This design was run with modified .lib files in place of the original ASAP7 PDK's. Gate delays, capacitances and power were changed (see the excerpt below), so these are not the results of the original ASAP7. The PDK's .lef, .gds and wire RC files are unchanged.

--- src/rtl/mem_port_arbiter.sv ---
// rtl/mem_port_arbiter.sv - three-port burst arbiter for a single-port tile memory
//
// Shares one single-port memory among operand-A reader, operand-B reader and
// result writer. A granted requester owns the memory for a whole burst of
// len+1 beats, the address stepping by BANDWIDTH words per beat.
//
// Optional feature macro: ARB_ROUND_ROBIN_EN
//   defined   : round-robin arbitration, search starts after last served (A, B, W)
//   undefined : fixed priority W > A > B, no pointer state
//
// Ports:
//   clock, reset_n                   clock, synchronous active-low reset
//   rda_/rdb_/wr_ req, addr, len     burst requests (len = beats minus one)
//   rda_/rdb_/wr_ gnt, done          one-cycle grant / burst-complete pulses
//   rda_/rdb_ valid, data            read beat return to the owning reader
//   wr_data, wr_ready                write beat data and consume strobe
//   mem_read, mem_write, mem_address memory strobes and word address
//   mem_writedata, mem_readdata      memory data buses

`ifndef ADDR_WIDTH
`define ADDR_WIDTH 12
`endif
`ifndef BANDWIDTH
`define BANDWIDTH 8
`endif
`ifndef DATA_WIDTH
`define DATA_WIDTH 16
`endif

module mem_port_arbiter #(
  parameter int BURST_W = 8
) (
  input  logic                                 clock,
  input  logic                                 reset_n,
  input  logic                                 rda_req,
  input  logic                                 rdb_req,
  input  logic                                 wr_req,
  input  logic [`ADDR_WIDTH-1:0]               rda_addr,
  input  logic [`ADDR_WIDTH-1:0]               rdb_addr,
  input  logic [`ADDR_WIDTH-1:0]               wr_addr,
  input  logic [BURST_W-1:0]                   rda_len,
  input  logic [BURST_W-1:0]                   rdb_len,
  input  logic [BURST_W-1:0]                   wr_len,
  output logic                                 rda_gnt,
  output logic                                 rdb_gnt,
  output logic                                 wr_gnt,
  output logic                                 rda_valid,
  output logic                                 rdb_valid,
  output logic [`BANDWIDTH*`DATA_WIDTH-1:0]    rda_data,
  output logic [`BANDWIDTH*`DATA_WIDTH-1:0]    rdb_data,
  input  logic [`BANDWIDTH*`DATA_WIDTH-1:0]    wr_data,
  output logic                                 wr_ready,
  output logic                                 rda_done,
  output logic                                 rdb_done,
  output logic                                 wr_done,
  output logic                                 mem_read,
  output logic                                 mem_write,
  output logic [`ADDR_WIDTH-1:0]               mem_address,
  output logic [`BANDWIDTH*`DATA_WIDTH-1:0]    mem_writedata,
  input  logic [`BANDWIDTH*`DATA_WIDTH-1:0]    mem_readdata
);

  localparam int AW = `ADDR_WIDTH;

  typedef enum logic [1:0] {IDLE, BURST, DRAIN} state_t;

  // requester ids: 0 = A, 1 = B, 2 = W
  state_t             state;
  logic [1:0]         owner;
  logic [BURST_W-1:0] len;
  logic [BURST_W-1:0] beat;
  logic [2:0]         req;
  logic [1:0]         pick;

  assign req = {wr_req, rdb_req, rda_req};

`ifdef ARB_ROUND_ROBIN_EN
  // ptr names the first requester to be searched, i.e. the one after the last served
  logic [1:0] ptr;
  logic [1:0] c0, c1, c2;

  function automatic logic [1:0] nxt(input logic [1:0] x);
    return (x == 2'd2) ? 2'd0 : x + 2'd1;
  endfunction

  always_comb begin
    c0   = ptr;
    c1   = nxt(c0);
    c2   = nxt(c1);
    pick = c0;
    if (req[c2]) pick = c2;
    if (req[c1]) pick = c1;
    if (req[c0]) pick = c0;
  end
`else
  always_comb begin
    pick = 2'd1;
    if (rda_req) pick = 2'd0;
    if (wr_req)  pick = 2'd2;
  end
`endif

  // Non-owner data is don't-care; gating with valid keeps it quiet outside beats.
  assign rda_data      = rda_valid ? mem_readdata : '0;
  assign rdb_data      = rdb_valid ? mem_readdata : '0;
  assign mem_writedata = wr_data;

  always_ff @(posedge clock) begin
    if (!reset_n) begin
      state       <= IDLE;
      owner       <= 2'd0;
      len         <= '0;
      beat        <= '0;
      rda_gnt     <= 1'b0;
      rdb_gnt     <= 1'b0;
      wr_gnt      <= 1'b0;
      rda_valid   <= 1'b0;
      rdb_valid   <= 1'b0;
      wr_ready    <= 1'b0;
      rda_done    <= 1'b0;
      rdb_done    <= 1'b0;
      wr_done     <= 1'b0;
      mem_read    <= 1'b0;
      mem_write   <= 1'b0;
      mem_address <= '0;
`ifdef ARB_ROUND_ROBIN_EN
      ptr         <= 2'd0;
`endif
    end else begin
      rda_gnt   <= 1'b0;
      rdb_gnt   <= 1'b0;
      wr_gnt    <= 1'b0;
      rda_done  <= 1'b0;
      rdb_done  <= 1'b0;
      wr_done   <= 1'b0;
      // read data returns one cycle after the strobe
      rda_valid <= mem_read && (owner == 2'd0);
      rdb_valid <= mem_read && (owner == 2'd1);
      case (state)
        IDLE: begin
          if (|req) begin
            owner     <= pick;
            beat      <= '0;
            rda_gnt   <= (pick == 2'd0);
            rdb_gnt   <= (pick == 2'd1);
            wr_gnt    <= (pick == 2'd2);
            mem_read  <= (pick != 2'd2);
            mem_write <= (pick == 2'd2);
            wr_ready  <= (pick == 2'd2);
            case (pick)
              2'd0:    begin mem_address <= rda_addr; len <= rda_len; end
              2'd1:    begin mem_address <= rdb_addr; len <= rdb_len; end
              default: begin mem_address <= wr_addr;  len <= wr_len;  end
            endcase
`ifdef ARB_ROUND_ROBIN_EN
            ptr <= nxt(pick);
`endif
            state <= BURST;
          end
        end
        BURST: begin
          if (beat == len) begin
            mem_read  <= 1'b0;
            mem_write <= 1'b0;
            wr_ready  <= 1'b0;
            rda_done  <= (owner == 2'd0);
            rdb_done  <= (owner == 2'd1);
            wr_done   <= (owner == 2'd2);
            state     <= DRAIN;
          end else begin
            beat        <= beat + BURST_W'(1);
            mem_address <= mem_address + AW'(`BANDWIDTH);
          end
        end
        default: state <= IDLE;
      endcase
    end
  end

endmodule

--- config.mk ---
export PLATFORM = asap7
export DESIGN_NAME = mem_port_arbiter
export DESIGN_NICKNAME = d
export VERILOG_FILES = /design/src/rtl/mem_port_arbiter.sv
export SDC_FILE = /design/constraint.sdc
export NUM_CORES = 1
export LEC_CHECK = 0
export BUFFER_PORTS_ARGS = -buffer_cell BUFx2_ASAP7_75t_R
export CAP_MARGIN = 20
export CORE_AREA = 3 3 21.7 21.9
export CORNER = TC
export CTS_BUF_LIST = BUFx4_ASAP7_75t_R BUFx8_ASAP7_75t_R BUFx16f_ASAP7_75t_R
export DETAILED_ROUTE_END_ITERATION = 16
export DIE_AREA = 0 0 24.7 24.9
export PLACE_DENSITY = 0.54
export SLEW_MARGIN = 20
export SYNTH_ARGS = -nofsm -noshare
export SYNTH_HDL_FRONTEND = slang
export SYNTH_SLANG_ARGS = --single-unit
export TC_NLDM_LIB_FILES = /design/modified/asap7sc7p5t_AO_RVT_TT_nldm_211120.lib /design/modified/asap7sc7p5t_INVBUF_RVT_TT_nldm_220122.lib /design/modified/asap7sc7p5t_OA_RVT_TT_nldm_211120.lib /design/modified/asap7sc7p5t_SIMPLE_RVT_TT_nldm_211120.lib /design/modified/asap7sc7p5t_SEQ_RVT_TT_nldm_220123.lib
--- constraint.sdc ---
# times in ps, capacitances in fF
create_clock -name clock -period 480 [get_ports clock]
set_input_delay 0 -clock clock [delete_from_list [all_inputs] [get_ports clock]]
set_output_delay 0 -clock clock [all_outputs]
set_load 1 [all_outputs]
--- asap7_excerpts/config.mk ---
# Some lines of asap7/config.mk
# The design's config.mk overrides what is set with ?=.
export DONT_USE_CELLS          = *x1p*_ASAP7* *xp*_ASAP7*
export DONT_USE_CELLS          += SDF* ICG*
export IO_PLACER_H             ?= M4
export IO_PLACER_V             ?= M5
export MIN_ROUTING_LAYER       ?= M2
export MIN_CLK_ROUTING_LAYER   ?= M4
export MAX_ROUTING_LAYER       ?= M7
--- asap7_excerpts/tech.lef ---
# Some lines of asap7/lef/asap7_tech_1x_201209.lef
LAYER M2
  TYPE ROUTING ;
  DIRECTION HORIZONTAL ;
  WIDTH 0.018 ;
  PITCH 0.045 0.036 ;
END M2
LAYER M3
  TYPE ROUTING ;
  DIRECTION VERTICAL ;
  PITCH 0.036 ;
  WIDTH 0.018 ;
END M3
LAYER M4
  TYPE ROUTING ;
  DIRECTION HORIZONTAL ;
  PITCH 0.048 ;
  WIDTH 0.024 ;
END M4
LAYER M5
  TYPE ROUTING ;
  DIRECTION VERTICAL ;
  PITCH 0.048 ;
  WIDTH 0.024 ;
END M5
LAYER M6
  TYPE ROUTING ;
  DIRECTION HORIZONTAL ;
  PITCH 0.064 ;
  WIDTH 0.032 ;
END M6
LAYER M7
  TYPE ROUTING ;
  DIRECTION VERTICAL ;
  PITCH 0.064 ;
  WIDTH 0.032 ;
  TYPE ROUTING ;
  DIRECTION VERTICAL ;
END M7
# Some lines of asap7/lef/asap7sc7p5t_28_R_1x_220121a.lef
SITE asap7sc7p5t
  CLASS CORE ;
  SIZE 0.054 BY 0.270 ;
END asap7sc7p5t
--- asap7_excerpts/setRC.tcl ---
# Some lines of asap7/setRC.tcl
# kohm/um and fF/um, for estimates until the routed wires are extracted.
set_layer_rc -layer M2 -resistance 4.62311E-02 -capacitance 1.84542E-01
set_layer_rc -layer M3 -resistance 3.63251E-02 -capacitance 1.53955E-01
set_layer_rc -layer M4 -resistance 2.03083E-02 -capacitance 1.89434E-01
set_layer_rc -layer M5 -resistance 1.93005E-02 -capacitance 1.71593E-01
set_layer_rc -layer M6 -resistance 1.18619E-02 -capacitance 1.76146E-01
set_layer_rc -layer M7 -resistance 1.25311E-02 -capacitance 1.47030E-01
set_wire_rc -signal -resistance 3.23151E-02 -capacitance 1.73323E-01
set_wire_rc -clock -resistance 5.13971E-02 -capacitance 1.44549E-01
--- asap7_excerpts/modified/cells.lib ---
/* modified .lib: these are not the original PDK's values */
/* Excerpt of the modified library that the flow read. Cells: for some kinds of gate, the type with
   the most instances after synthesis of run 1. It also covers part of the worst setup path after
   layout of run 1. Some of that path's arcs have their delay table, with only the index points near
   the path's slews and loads. Further tables are examples, with their first few index points only.
   Units and nominal conditions, the same in each file, are given once. Other cells, attributes and
   tables are omitted. */
/* /design/modified/asap7sc7p5t_AO_RVT_TT_nldm_211120.lib (modified) */
library (asap7sc7p5t_AO_RVT_TT_nldm_211120) {
  delay_model : table_lookup;
  capacitive_load_unit (1,ff);
  leakage_power_unit : "1pW";
  time_unit : "1ps";
  voltage_unit : "1V";
  nom_voltage : 0.7;
  lu_table_template (delay_template_7x7_x1) {
    variable_1 : input_net_transition;
    variable_2 : total_output_net_capacitance;
  }
  cell (AO21x1_ASAP7_75t_R) {
    area : 0.08748;
    leakage_power () {
      value : 83.7198;
    }
    pin (Y) {
      direction : output;
      function : "(A1 * A2) + (B)";
      timing () {
        related_pin : "A1";
        timing_sense : positive_unate;
        timing_type : combinational;
        cell_rise (delay_template_7x7_x1) {
          index_1 ("5, 10");
          index_2 ("0.72, 1.44, 2.88");
          values ( \
            "14.4725, 17.3131, 22.4747", \
            "15.4342, 18.2734, 23.4303" \
          );
        }
      }
    }
    pin (A1) {
      direction : input;
      capacitance : 0.628308;
    }
    pin (A2) {
      direction : input;
      capacitance : 0.644123;
    }
    pin (B) {
      direction : input;
      capacitance : 0.644933;
    }
  }
}
/* /design/modified/asap7sc7p5t_INVBUF_RVT_TT_nldm_220122.lib (modified) */
library (asap7sc7p5t_INVBUF_RVT_TT_nldm_211120) {
  lu_table_template (delay_template_7x7_x1) {
    variable_1 : input_net_transition;
    variable_2 : total_output_net_capacitance;
  }
  power_lut_template (power_template_7x7_x1) {
    variable_1 : input_transition_time;
    variable_2 : total_output_net_capacitance;
  }
  cell (BUFx2_ASAP7_75t_R) {
    area : 0.0729;
    leakage_power () {
      value : 95.4982;
    }
    pin (Y) {
      direction : output;
      function : "A";
      timing () {
        related_pin : "A";
        timing_sense : positive_unate;
        timing_type : combinational;
        cell_rise (delay_template_7x7_x1) {
          index_1 ("5, 10, 20, 40");
          index_2 ("1.44, 2.88, 5.76");
          values ( \
            "16.2821, 19.47, 25.2144", \
            "17.9913, 21.1121, 26.9619", \
            "21.0973, 24.2392, 29.9583", \
            "26.2476, 29.488, 35.2668" \
          );
        }
      }
      internal_power () {
        related_pin : "A";
        rise_power (power_template_7x7_x1) {
          index_1 ("5, 10");
          index_2 ("1.44, 2.88");
          values ( \
            "0.185959, 0.194851", \
            "0.182058, 0.190213" \
          );
        }
      }
    }
    pin (A) {
      direction : input;
      capacitance : 0.662506;
    }
  }
  cell (INVx1_ASAP7_75t_R) {
    area : 0.04374;
    leakage_power () {
      value : 34.788;
    }
    pin (Y) {
      direction : output;
      function : "!A";
    }
    pin (A) {
      direction : input;
      capacitance : 0.595131;
    }
  }
  cell (INVx3_ASAP7_75t_R) {
    area : 0.0729;
    pin (Y) {
      direction : output;
      function : "!A";
      timing () {
        related_pin : "A";
        timing_sense : negative_unate;
        timing_type : combinational;
        cell_rise (delay_template_7x7_x1) {
          index_1 ("20, 40");
          index_2 ("23.04, 46.08, 92.16");
          values ( \
            "36.7396, 64.7398, 120.614", \
            "43.8208, 71.5702, 127.446" \
          );
        }
      }
    }
    pin (A) {
      direction : input;
      capacitance : 1.69619;
    }
  }
}
/* /design/modified/asap7sc7p5t_OA_RVT_TT_nldm_211120.lib (modified) */
library (asap7sc7p5t_OA_RVT_TT_nldm_211120) {
  lu_table_template (delay_template_7x7_x1) {
    variable_1 : input_net_transition;
    variable_2 : total_output_net_capacitance;
  }
  cell (OA211x2_ASAP7_75t_R) {
    area : 0.11664;
    leakage_power () {
      value : 145.77;
    }
    pin (Y) {
      direction : output;
      function : "(A1 * B * C) + (A2 * B * C)";
      timing () {
        related_pin : "A1";
        timing_sense : positive_unate;
        timing_type : combinational;
        cell_rise (delay_template_7x7_x1) {
          index_1 ("5, 10, 20");
          index_2 ("1.44, 2.88");
          values ( \
            "29.6961, 34.4221", \
            "31.2866, 36.0185", \
            "34.7804, 39.4952" \
          );
        }
      }
    }
    pin (A1) {
      direction : input;
      capacitance : 0.429521;
    }
    pin (A2) {
      direction : input;
      capacitance : 0.454879;
    }
    pin (B) {
      direction : input;
      capacitance : 0.346555;
    }
    pin (C) {
      direction : input;
      capacitance : 0.35592;
    }
  }
}
/* /design/modified/asap7sc7p5t_SIMPLE_RVT_TT_nldm_211120.lib (modified) */
library (asap7sc7p5t_SIMPLE_RVT_TT_nldm_211120) {
  lu_table_template (delay_template_7x7_x1) {
    variable_1 : input_net_transition;
    variable_2 : total_output_net_capacitance;
  }
  power_lut_template (power_template_7x7_x1) {
    variable_1 : input_transition_time;
    variable_2 : total_output_net_capacitance;
  }
  cell (AND2x2_ASAP7_75t_R) {
    area : 0.08748;
    leakage_power () {
      value : 67.4037;
    }
    pin (Y) {
      direction : output;
      function : "(A * B)";
      timing () {
        related_pin : "A";
        timing_sense : positive_unate;
        timing_type : combinational;
        cell_rise (delay_template_7x7_x1) {
          index_1 ("20, 40, 80");
          index_2 ("1.44, 2.88");
          values ( \
            "29.4333, 34.0067", \
            "34.3009, 38.9508", \
            "41.2942, 46.1432" \
          );
        }
      }
      internal_power () {
        related_pin : "B";
        rise_power (power_template_7x7_x1) {
          index_1 ("5, 10");
          index_2 ("1.44, 2.88");
          values ( \
            "0.164591, 0.172043", \
            "0.161412, 0.168782" \
          );
        }
      }
    }
    pin (A) {
      direction : input;
      capacitance : 0.555825;
    }
    pin (B) {
      direction : input;
      capacitance : 0.60527;
    }
  }
  cell (NAND2x1_ASAP7_75t_R) {
    area : 0.08748;
    leakage_power () {
      value : 54.7413;
    }
    pin (Y) {
      direction : output;
      function : "(!A) + (!B)";
      timing () {
        related_pin : "A";
        timing_sense : negative_unate;
        timing_type : combinational;
        cell_rise (delay_template_7x7_x1) {
          index_1 ("5, 10, 20");
          index_2 ("0.72, 1.44, 2.88");
          values ( \
            "8.82053, 11.3401, 16.2544", \
            "10.2786, 12.8809, 17.7788", \
            "13.3881, 15.9413, 20.8999" \
          );
        }
      }
    }
    pin (A) {
      direction : input;
      capacitance : 1.01989;
    }
    pin (B) {
      direction : input;
      capacitance : 1.02004;
    }
  }
  cell (NOR2x1_ASAP7_75t_R) {
    area : 0.08748;
    leakage_power () {
      value : 41.852;
    }
    pin (Y) {
      direction : output;
      function : "(!A * !B)";
      timing () {
        related_pin : "A";
        timing_sense : negative_unate;
        timing_type : combinational;
        cell_rise (delay_template_7x7_x1) {
          index_1 ("5, 10, 20");
          index_2 ("0.72, 1.44");
          values ( \
            "12.6298, 16.4477", \
            "14.6759, 18.524", \
            "17.9245, 22.2065" \
          );
        }
      }
    }
    pin (A) {
      direction : input;
      capacitance : 0.991346;
    }
    pin (B) {
      direction : input;
      capacitance : 1.00701;
    }
  }
  cell (OR3x1_ASAP7_75t_R) {
    area : 0.08748;
    leakage_power () {
      value : 65.1991;
    }
    pin (Y) {
      direction : output;
      function : "(A) + (B) + (C)";
      timing () {
        related_pin : "A";
        timing_sense : positive_unate;
        timing_type : combinational;
        cell_rise (delay_template_7x7_x1) {
          index_1 ("5, 10");
          index_2 ("0.72, 1.44, 2.88");
          values ( \
            "17.03, 20.9472, 28.3913", \
            "19.1749, 23.0847, 30.5405" \
          );
        }
      }
    }
    pin (A) {
      direction : input;
      capacitance : 0.66249;
    }
    pin (B) {
      direction : input;
      capacitance : 0.619429;
    }
    pin (C) {
      direction : input;
      capacitance : 0.61975;
    }
  }
  cell (XNOR2x2_ASAP7_75t_R) {
    area : 0.16038;
    leakage_power () {
      value : 189.23;
    }
    pin (Y) {
      direction : output;
      function : "(A * B) + (!A * !B)";
      timing () {
        related_pin : "A";
        timing_sense : positive_unate;
        timing_type : combinational;
        when : "B";
        cell_rise (delay_template_7x7_x1) {
          index_1 ("5, 10, 20");
          index_2 ("1.44, 2.88, 5.76");
          values ( \
            "20.3331, 23.7646, 29.6576", \
            "21.4052, 24.8363, 30.7304", \
            "23.4927, 26.9123, 32.7846" \
          );
        }
      }
    }
    pin (A) {
      direction : input;
      capacitance : 0.962928;
    }
    pin (B) {
      direction : input;
      capacitance : 0.930945;
    }
  }
}
/* /design/modified/asap7sc7p5t_SEQ_RVT_TT_nldm_220123.lib (modified) */
library (asap7sc7p5t_SEQ_RVT_TT_nldm_220123) {
  lu_table_template (delay_template_7x7) {
    variable_1 : input_net_transition;
    variable_2 : total_output_net_capacitance;
  }
  power_lut_template (passive_power_template_7x1) {
    variable_1 : input_transition_time;
  }
  cell (DFFHQNx1_ASAP7_75t_R) {
    area : 0.2916;
    leakage_power () {
      value : 137.842;
    }
    pin (QN) {
      direction : output;
      function : "IQN";
      timing () {
        related_pin : "CLK";
        timing_sense : non_unate;
        timing_type : rising_edge;
        cell_fall (delay_template_7x7) {
          index_1 ("10, 20, 40");
          index_2 ("1.44, 2.88, 5.76");
          values ( \
            "67.0291, 77.6744, 93.5805", \
            "71.2184, 81.8615, 97.7716", \
            "78.4242, 89.0651, 104.978" \
          );
        }
      }
    }
    pin (CLK) {
      direction : input;
      capacitance : 0.479483;
      internal_power () {
        when : "(!D * !QN)";
        fall_power (passive_power_template_7x1) {
          index_1 ("5, 10, 20");
          values ( \
            "0.694343, 0.69019, 0.683052" \
          );
        }
      }
    }
    pin (D) {
      direction : input;
      capacitance : 0.56441;
    }
    ff (IQN,IQNN) {
      clocked_on : "CLK";
      next_state : "!D";
    }
  }
}
(results with the modified .lib)
### Cells and area after synthesis of run 1, for the excerpt's cell types

Instances and area
* AND2x2: count 292, total area 25.544 µm²
* BUFx2: count 189, total area 13.778 µm²
* DFFHQNx1: count 42, total area 12.247 µm²
* INVx1: count 37, total area 1.618 µm²
* AO21x1: count 33, total area 2.887 µm²
* OA211x2: count 25, total area 2.916 µm²
* NAND2x1: count 20, total area 1.750 µm²
* XNOR2x2: count 8, total area 1.283 µm²
* NOR2x1: count 7, total area 0.612 µm²
* OR3x1: count 7, total area 0.612 µm²
* other types (20): count 76, total area 8.835 µm²
* total: count 736, total area 72.084 µm²

### Cell delays on the worst setup path of the routed design of run 1

With extracted wires. A load is pins plus wire; the timer also models wire resistance, so a delay can differ from the table's value at that load.

* path kind: reg2out
* clock arrival at the launching flip-flop: 55.0 ps

Arc by arc
* DFFHQNx1: arc CLK to QN, edge in and out rise to fall, input wire delay 0.0 ps, input slew 23.5 ps, load 1.84 fF, cell delay 75.3 ps, output arrival 130.3 ps
* INVx3: arc A to Y, edge in and out fall to rise, input wire delay 0.1 ps, input slew 36.2 ps, load 55.22 fF, cell delay 52.4 ps, output arrival 182.9 ps
* BUFx3: arc A to Y, edge in and out rise to rise, input wire delay 51.0 ps, input slew 226.3 ps, load 15.61 fF, cell delay 63.2 ps, output arrival 297.0 ps
* AND2x2: arc A to Y, edge in and out rise to rise, input wire delay 2.8 ps, input slew 53.4 ps, load 0.77 fF, cell delay 34.4 ps, output arrival 334.3 ps
* BUFx2: arc A to Y, edge in and out rise to rise, input wire delay 0.1 ps, input slew 12.5 ps, load 2.72 fF, cell delay 21.3 ps, output arrival 355.6 ps

* arrival: 356.4 ps
* required time: 480.0 ps
* path slack: 123.6 ps

(results with the modified .lib)
==> reports/results.tsv, run 1 <==
metric	value	unit
Resized cells post-CTS	0	
most common cell in the netlist	AND2x2	
Final Slew Violations	0	
Sinks on Clock Net	42	
Rows	69	
n_diodes	0	
Unique masters post-synth	30	
syn avg cell area	0.09794	µm²
Ports	728	
nets@finish	1359	
worst-margin pin slew	226.4	ps
Seq. cell area	12.25	µm²
CP Data Required Time	480	ps
Mapped Cells	736	
vias in the first global route	6757	
CP max-delay cell	DFFHQNx1	
min Tclk post-route	356.4	ps
Worst R2R End	beat[7]	
M4 Routed Length	1372	µm
Max Fanout on Critical Path	79	
Synth top area share	35.44	%
status	finished, final reports clean	
H-tree level count	2	
grt ovf	0	
sequential cell area fraction in the yosys report	16.99	%
fraction of registers with async set/reset	0	%
critical path capture point type	output pin	
Final setup viols	0	
initial DRC count	121	
largest cells by area after synthesis	AND2x2, BUFx2, DFFHQNx1	
M3 wire len	1381	µm
Reg2Reg Depth	5	
Final period util	74.26	%
Startpoint Class	register	
clk buf depth	2	
Mapped Area	72.08	µm²
largest net degree at the start of global routing	80	
total CTS buffers	5	
Fin Setup TNS	0	ps
gpl congestion	0.5792	
Top FF cell, synth	DFFHQNx1	
Cells on Worst Hold Path	0	
CTS Root Buffer Type	BUFx4	
compound-gate portion of the synthesized area	15.23	%
post-synthesis net count	1057	
drt via density	6.300	
Top Family by Delay on Critical Path	buffers and inverters	
hold endpoint	mem_writedata[55]	
final core utilization	28.37	%
WL M2	1201	µm
HP Start	wr_data[55]	
Skew-Pair Late Insertion Delay	55	ps
fraction of layout cells with a size suffix above 1	80.46	%
Syn. warnings	1	
RSZ-0062 raised after global routing	false	
clock-pin transition on the worst setup and hold timing paths	24	ps
final worst slack	123.6	ps
largest family of logic cells by synthesized area	simple AND/OR/NAND/NOR gates	
XOR/XNOR Fraction of Synth Area	2.023	%
peak supply drop	1.526	mV
fill cell count	1632	
Pleak	0.07027	µW
Simple-Gate Fraction of Synth Area	44.19	%
Vias	7415	
post-route design area	98.46	µm²
core area	347.1	µm²
DP Wirelength	4151	µm
slowest stage delay, CP	75	ps
effective utilization at floorplan	20.77	%
Hold Violations, Final	0	
Worst setup startpoint	rdb_valid	
DP Worst Slack	141.7	ps
first-pass GRT wire length	5860	µm
Detailed Routing Iterations Pass 1	4	
adder-cell share of the synthesized area	0	%
kind of critical path	register to output pin	
routed len/inst	3.902	µm
RR Startpoint	beat[0]	
number of remaining DRC errors	0	
placed instance area	97.13	µm²
overall routed net length	4593	µm
Die H	24.90	µm
Die Width	24.70	µm
Post-synth top cells	AND2x2, BUFx2, DFFHQNx1	
Max Cap Violations	0	
CP cell instances	INVx3, BUFx3, AND2x2, BUFx2	
Fin Hold WS	0.02092	ps
gr usage total	8.309	%
# port buffers	471	
P&R area growth vs syn	36.59	%
Max Fclk	2806	MHz
worst path bufs/invs	3	
Routed Antenna Nets	0	
skew final	3.321	ps
Yosys top cell by area	AND2x2	
min-delay worst type	primary input to output pin	
multi-input logic area	44.29	µm²
CP arrival	356	ps
max_slew headroom	29.27	%
Seq cells post-synth	42	
CTS tree	built	
R2R Setup Slk	135	ps
pwr/cell area	3968	nW/µm²
setup bufs post-CTS	0	
DIE AREA	615.0	µm²
-- cells by family after synthesis --
| kind of cell | count (synthesis) |
|---|---|
| buffers and inverters | 227 |
| AOI/OAI and AO/OA | 97 |
| and+or+nand+nor | 361 |
| xor gates and xnor gates | 9 |
| DFF | 42 |
-- flip-flops by register name (all words and copies together) (netlist names) --
register,flops
mem_read,1
wr_done,1
mem_write,1
rdb_valid,1
wr_gnt,1
owner,2
beat,8
mem_address,12
rdb_gnt,1
len,8
state,2
rda_valid,1
rda_gnt,1
rda_done,1
rdb_done,1
-- worst max path at each step --
stage	to	slack, ps	cells past startpoint
CTS	rdb_data[99]	133	4
global route	rdb_data[99]	114	4
global placement	rda_done	145	5
detailed placement	wr_done	142	5
floorplan	mem_address[11]	140	6
finish	rdb_data[98]	124	4
-- cell usage in the layout (no fill, tap or decap) --
cell,netlist,final
BUFx2,189,480
AND2x2,292,292
DFFHQNx1,42,42
INVx1,37,37
AO21x1,33,33
OA211x2,25,25
NAND2x1,20,20
AND3x1,16,16
XNOR2x2,8,8
OA21x2,8,8
AND4x1,7,7
NOR2x1,7,7
OR3x1,7,7
AO32x1,7,7
OR2x2,6,6
OAI21x1,6,6
BUFx4,0,5
AOI211x1,4,4
INVx3,0,3
OR4x1,3,3
OAI22x1,3,3
AO22x1,3,3
AOI221x1,3,3
BUFx3,0,3
AOI21x1,2,2
BUFx6f,1,2
AND3x2,1,1
AO21x2,1,1
OR5x2,1,1
NOR3x1,1,1
OA31x2,1,1
XNOR2x1,1,1
AO221x1,1,1
-- final cells by class --
type                            instances  share of cell area [%]
Clock inverter                          3                  0.1629
Multi-Input combinational cell        467                   44.99
Timing Repair Buffer                  485                   36.10
Inverter                               37                   1.703
Sequential cell                        42                   12.44
Tap cell                              138                   4.087
Clock buffer                            5                  0.5183
-- repair_timing --
item / 4_1_cts / 5_1_grt
setup endpoints to repair: 0 / 0
hold buffers: 9 / 0
endpoints found under the hold margin: 4 / 0
-- power breakdown --
group          internal [µW]  switching, µW  leakage [µW]  total, µW
logic                   95.9           79.5        0.0641        175
registers                145           11.7       0.00565        157
clock network           22.8           35.5      0.000505       58.3
-- layer usage --
| metal | vias up | track usage, % | share of wire (%) |
|---|---|---|---|
| M1 | 2786 | - | - |
| M2 | 3342 | 12.63 | 26 |
| M3 | 757 | 11.37 | 30 |
| M4 | 386 | 12.83 | 30 |
| M5 | 126 | 4.370 | 11 |
| M6 | 18 | 2.173 | 2.5 |
| M7 | - | 0 | 0.044 |
-- through the flow --
stage / power, µW / instances
global placement: 337.2 / 1160
global route: 405.1 / 1177
detailed placement: 336.7 / 1160
floorplan: 295.1 / 736
finish: 390.7 / 1177
CTS: 394.2 / 1177
Power figures use the tool's default switching activity.
==> run 2: changes to the inputs <==
--- a/config.mk
+++ b/config.mk
@@ -7,12 +7,12 @@
 export LEC_CHECK = 0
 export BUFFER_PORTS_ARGS = -buffer_cell BUFx2_ASAP7_75t_R
 export CAP_MARGIN = 20
-export CORE_AREA = 3 3 21.7 21.9
+export CORE_AREA = 3 3 21.9 22.1
 export CORNER = TC
 export CTS_BUF_LIST = BUFx4_ASAP7_75t_R BUFx8_ASAP7_75t_R BUFx16f_ASAP7_75t_R
 export DETAILED_ROUTE_END_ITERATION = 16
-export DIE_AREA = 0 0 24.7 24.9
-export PLACE_DENSITY = 0.54
+export DIE_AREA = 0 0 24.9 25.1
+export PLACE_DENSITY = 0.53
 export SLEW_MARGIN = 20
 export SYNTH_ARGS = -nofsm -noshare
 export SYNTH_HDL_FRONTEND = slang
==> constraint.sdc (replaced) <==
# times in ps, capacitances in fF
create_clock -name clock -period 360 [get_ports clock]
set_input_delay 0 -clock clock [delete_from_list [all_inputs] [get_ports clock]]
set_output_delay 0 -clock clock [all_outputs]
set_load 1 [all_outputs]
(results with the modified .lib)
==> run 2 against run 1 <==
  * Utilization barely moved
  * Total power rose by 34%
  * Critical endpoint is now beat[7]
  * Flip-flop and latch count did not move
  * Register-to-register slack got worse by 110 ps
  * Highest routed layer is now M6
  * Die area rose by 1.6%
  * Clock-buffer cell count did not move
  * Non-clock buffer count rose by 14
==> reports/results.tsv, run 2 (synthesis results as in run 1) <==
metric	value	unit
Routed Antenna Nets	0	
sw frac	32.25	%
R2R Setup Slk	25	ps
M4 Routed Length	1327	µm
Inst Count DP	1172	
Clock Power Share	14.5	%
Top Family by Delay on Critical Path	simple AND/OR/NAND/NOR gates	
slowest stage delay, CP	97	ps
Int Pwr	355.9	µW
Reg power frac	39.3	%
initial DRC count	231	
Largest regs	mem_address: 12 flops, beat: 8 flops, len: 8 flops	
number of remaining DRC errors	0	
gpl congestion	0.5753	
n_diodes	0	
CTS Root Buffer Type	BUFx4	
CP cell instances	OR4x1, OR2x2, OR4x1, OA211x2, OA21x2	
Startpoint Class	register	
placed instance area	98.18	µm²
DIE AREA	625.0	µm²
max reg flops	12	
Max Fanout on Critical Path	7	
Final period util	93.14	%
grt ovf	0	
Fin Hold WS	0.02107	ps
CTS tree	built	
Rows	69	
non-filler instance count after layout	1190	
WL M2	1184	µm
min Tclk post-route	335.3	ps
total CTS buffers	5	
Max Cap Violations	0	
vias in the first global route	6943	
Sinks on Clock Net	42	
min-delay worst type	primary input to output pin	
HP Start	wr_data[8]	
critical path capture point type	register	
drt via density	6.274	
most common cell after layout, fill and taps aside	BUFx2	
hold endpoint	mem_writedata[8]	
uppermost layer routed	M6	
effective utilization at floorplan	20.53	%
Skew-Pair Late Insertion Delay	56	ps
Die Width	24.90	µm
worst path bufs/invs	0	
skew final	4.518	ps
Die H	25.10	µm
Max Fclk	2982	MHz
Hold Violations, Final	0	
Detailed Routing Iterations Pass 1	4	
H-tree level count	2	
post-route design area	99.63	µm²
Worst R2R End	beat[7]	
first-pass GRT wire length	5894	µm
core area	351.1	µm²
max_slew headroom	47.89	%
fraction of layout cells with a size suffix above 1	80.80	%
CP arrival	387	ps
DP Wirelength	4132	µm
Reg2Reg Depth	5	
RSZ-0062 raised after global routing	false	
kind of critical path	register to register	
routed len/inst	3.829	µm
Fin Setup TNS	0	ps
Vias	7466	
CP Data Required Time	412	ps
Pleak	0.07147	µW
clock-pin transition on the worst setup and hold timing paths	21	ps
overall power	525.3	µW
status	finished, final reports clean	
M3 wire len	1393	µm
RR Startpoint	beat[0]	
nets@finish	1373	
P&R area growth vs syn	38.21	%
Worst setup startpoint	beat[0]	
clk buf depth	2	
Final Slew Violations	0	
most frequent cells in the layout	BUFx2, AND2x2, DFFHQNx1, INVx1, AO21x1	
Ports	728	
overall routed net length	4557	µm
Sw Pwr	169.4	µW
gr usage total	8.157	%
worst-margin pin slew	166.8	ps
largest net degree at the start of global routing	80	
Comb pwr share	46.2	%
pwr/cell area	5273	nW/µm²
CP max-delay cell	DFFHQNx1	
cell mode on critical path	OR4x1	
peak supply drop	1.939	mV
Cells on Worst Hold Path	0	
Final setup viols	0	
# port buffers	471	
Largest Register	mem_address	
[run 2: changes by cell type in the layout (fill, tap and decap cells not counted), sizes merged]
| cell | previous run | this run |
|---|---|---|
| INV | 40 | 39 |
| BUF | 490 | 504 |
[run 2: area by class of cell]
| class | count | area, µm² |
|---|---|---|
| Timing Repair Buffer | 499 | 36.74 |
| Clock buffer | 5 | 0.5103 |
| Fill cell | 1636 | 251.5 |
| Clock inverter | 2 | 0.1312 |
| Inverter | 37 | 1.677 |
| Sequential cell | 42 | 12.25 |
| Multi-Input combinational cell | 467 | 44.29 |
| Tap cell | 138 | 4.024 |
[run 2: per-stage QoR]
stage	setup WS, ps	utilization, %
floorplan	19.83	-
global placement	25.88	27.96
detailed placement	23.40	27.96
CTS	24.61	28.38
global route	12.92	28.38
finish	24.69	28.38
[run 2: metal layers]
| metal | up-vias | GRT usage [%] |
|---|---|---|
| M4 | 381 | 11.78 |
| M3 | 751 | 11.33 |
| M2 | 3393 | 12.49 |
| M6 | 0 | 2.131 |
| M5 | 128 | 4.890 |
| M1 | 2813 | - |
| M7 | - | 0 |
[run 2: how the worst max path moves through the flow]
| stage | to | slack [ps] | cells past startpoint |
|---|---|---|---|
| 2_1_floorplan | mem_address[11] | 20 | 6 |
| 3_3_place_gp | rda_done | 26 | 5 |
| 3_5_place_dp | rdb_done | 23 | 5 |
| 4_1_cts | beat[7] | 25 | 5 |
| 5_1_grt | beat[7] | 13 | 5 |
| 6_report | beat[7] | 25 | 5 |
[run 2: repair_timing]
| action | in CTS | in global routing |
|---|---|---|
| setup endpoints to repair | 0 | 0 |
| hold buffers | 11 | 0 |
| endpoints found under the hold margin | 8 | 0 |
| setup buffers | 0 | 0 |
| gates resized for setup | 0 | 0 |
[run 2: power by group through the flow]
stage	sequential [µW]	clock [µW]	combinational, µW
2_1_floorplan	214	0	180
3_3_place_gp	213	0	242
3_5_place_dp	213	0	241
4_1_cts	206	77.5	245
5_1_grt	207	81.4	256
6_report	206	76.4	243
==> run 3: changes to the inputs <==
--- a/config.mk
+++ b/config.mk
@@ -7,12 +7,12 @@
 export LEC_CHECK = 0
 export BUFFER_PORTS_ARGS = -buffer_cell BUFx2_ASAP7_75t_R
 export CAP_MARGIN = 20
-export CORE_AREA = 3 3 21.9 22.1
+export CORE_AREA = 3 3 22.1 22.3
 export CORNER = TC
 export CTS_BUF_LIST = BUFx4_ASAP7_75t_R BUFx8_ASAP7_75t_R BUFx16f_ASAP7_75t_R
 export DETAILED_ROUTE_END_ITERATION = 16
-export DIE_AREA = 0 0 24.9 25.1
-export PLACE_DENSITY = 0.53
+export DIE_AREA = 0 0 25.1 25.3
+export PLACE_DENSITY = 0.52
 export SLEW_MARGIN = 20
 export SYNTH_ARGS = -nofsm -noshare
 export SYNTH_HDL_FRONTEND = slang
(results with the modified .lib)
==> run 3 against run 2 <==
  * Die area rose by 1.6%
  * Via count about the same
  * Final cell count increased by 0.42%
  * Wire length is 4.4% higher
  * Clock power grew 7.6%
  * First-iteration DRC count is 26% lower
  * Largest cell class unchanged
==> reports/results.tsv, run 3 (synthesis results as in run 1) <==
metric	value	unit
Clock Power Share	15.4	%
gr usage total	8.437	%
Ports	728	
clk buf depth	2	
Largest regs	mem_address: 12 flops, beat: 8 flops, len: 8 flops	
Final period util	91.45	%
HP Start	wr_data[107]	
status	finished, final reports clean	
Sinks on Clock Net	42	
Max Fanout on Critical Path	7	
Pleak	0.07201	µW
drt via density	6.247	
first-pass GRT wire length	6178	µm
most frequent cells in the layout	BUFx2, AND2x2, DFFHQNx1, INVx1, AO21x1	
clock-pin transition on the worst setup and hold timing paths	24	ps
n_diodes	0	
min-delay worst type	primary input to output pin	
DP Wirelength	4297	µm
largest net degree at the start of global routing	73	
Sw Pwr	173.8	µW
Routed Antenna Nets	0	
hold endpoint	mem_writedata[107]	
RSZ-0062 raised after global routing	false	
RR Startpoint	beat[2]	
sw frac	32.60	%
Fin Setup TNS	0	ps
Vias	7465	
total CTS buffers	5	
Hold Violations, Final	0	
Die Width	25.10	µm
core area	360.3	µm²
Worst R2R End	wr_done	
worst-margin pin slew	130.8	ps
Comb pwr share	46.0	%
gpl congestion	0.5953	
routed len/inst	3.982	µm
Rows	70	
R2R Setup Slk	31	ps
number of remaining DRC errors	0	
Int Pwr	359.2	µW
effective utilization at floorplan	20.01	%
pwr/cell area	5328	nW/µm²
skew final	4.321	ps
Startpoint Class	register	
Cells on Worst Hold Path	0	
critical path capture point type	register	
nets@finish	1375	
Largest Register	mem_address	
overall routed net length	4759	µm
peak supply drop	1.689	mV
fraction of layout cells with a size suffix above 1	80.95	%
CTS tree	built	
H-tree level count	2	
# port buffers	471	
CP arrival	371	ps
Reg2Reg Depth	5	
fill cell count	1692	
Max Cap Violations	0	
overall power	533.0	µW
DIE AREA	635.0	µm²
Final Slew Violations	0	
CP Data Required Time	402	ps
min Tclk post-route	329.2	ps
Skew-Pair Late Insertion Delay	56	ps
Max Fclk	3038	MHz
max_slew headroom	59.11	%
grt ovf	0	
Die H	25.30	µm
max reg flops	12	
Detailed Routing Iterations Pass 1	4	
most common cell after layout, fill and taps aside	BUFx2	
kind of critical path	register to register	
initial DRC count	172	
vias in the first global route	6895	
Final setup viols	0	
CTS Root Buffer Type	BUFx4	
P&R area growth vs syn	38.77	%
Reg power frac	38.6	%
[run 3: how the worst max path moves through the flow]
stage / startpoint / endpoint / slack, ps
final: beat[2] / wr_done / 31
after global routing: beat[2] / wr_done / 24
after CTS: beat[2] / wr_done / 31
after detailed placement: beat[2] / rda_done / 30
after global placement: beat[2] / rda_done / 29
after floorplan: mem_address[5] / mem_address[11] / 20
[run 3: final cells by class]
class / count / area [µm²] / share of cell area, %
Clock buffer: 5 / 0.5103 / 0.5101
Clock inverter: 3 / 0.2187 / 0.2186
Inverter: 37 / 1.677 / 1.676
Multi-Input combinational cell: 467 / 44.29 / 44.28
Sequential cell: 42 / 12.25 / 12.24
Tap cell: 140 / 4.082 / 4.081
Timing Repair Buffer: 501 / 37.00 / 36.99
[run 3: stage by stage]
stage / cells / cell area, µm² / hold slack (ps) / worst slack (ps) / utilization, %
CTS: 1195 / 100.0 / 0.02068 / 31.22 / 27.77
detailed placement: 1174 / 98.36 / 0.02068 / 29.74 / 27.30
global placement: 1174 / 98.36 / 0.02068 / 28.58 / 27.30
finish: 1195 / 100.0 / 0.02090 / 30.79 / 27.77
global route: 1195 / 100.0 / 0.02311 / 23.71 / 27.77
floorplan: 736 / 72.08 / 13.58 / 19.83 / -
[run 3: worst max-delay path, stage by stage, from the launching register on]
cell and delay (ps):
DFFHQNx1 88, XNOR2x2 34, AND4x1 52, AND2x2 52, AND3x2 52, AND3x1 34
[run 3: what timing repair did]
item / 4_1_cts / 5_1_grt
setup buffers: 0 / 0
resized for setup: 0 / 0
endpoints found under the hold margin: 15 / 0
hold buffers: 13 / 0
[run 3: metal layers]
metal  routed length [µm]  GRT usage (%)  vias to the layer above
M7                      1              0                        -
M6                    150          2.560                       10
M5                    567          4.853                      116
M4                   1392          13.07                      362
M3                   1364          10.92                      724
M2                   1284          12.92                     3435
M1                      -              -                     2818
[run 3: power groups by stage]
stage / clock [µW] / sequential, µW / combinational (µW)
2_1_floorplan: 0 / 214 / 180
3_5_place_dp: 0 / 213 / 243
3_3_place_gp: 0 / 213 / 243
6_report: 82.2 / 206 / 245
4_1_cts: 83.9 / 206 / 248
5_1_grt: 87.0 / 207 / 258
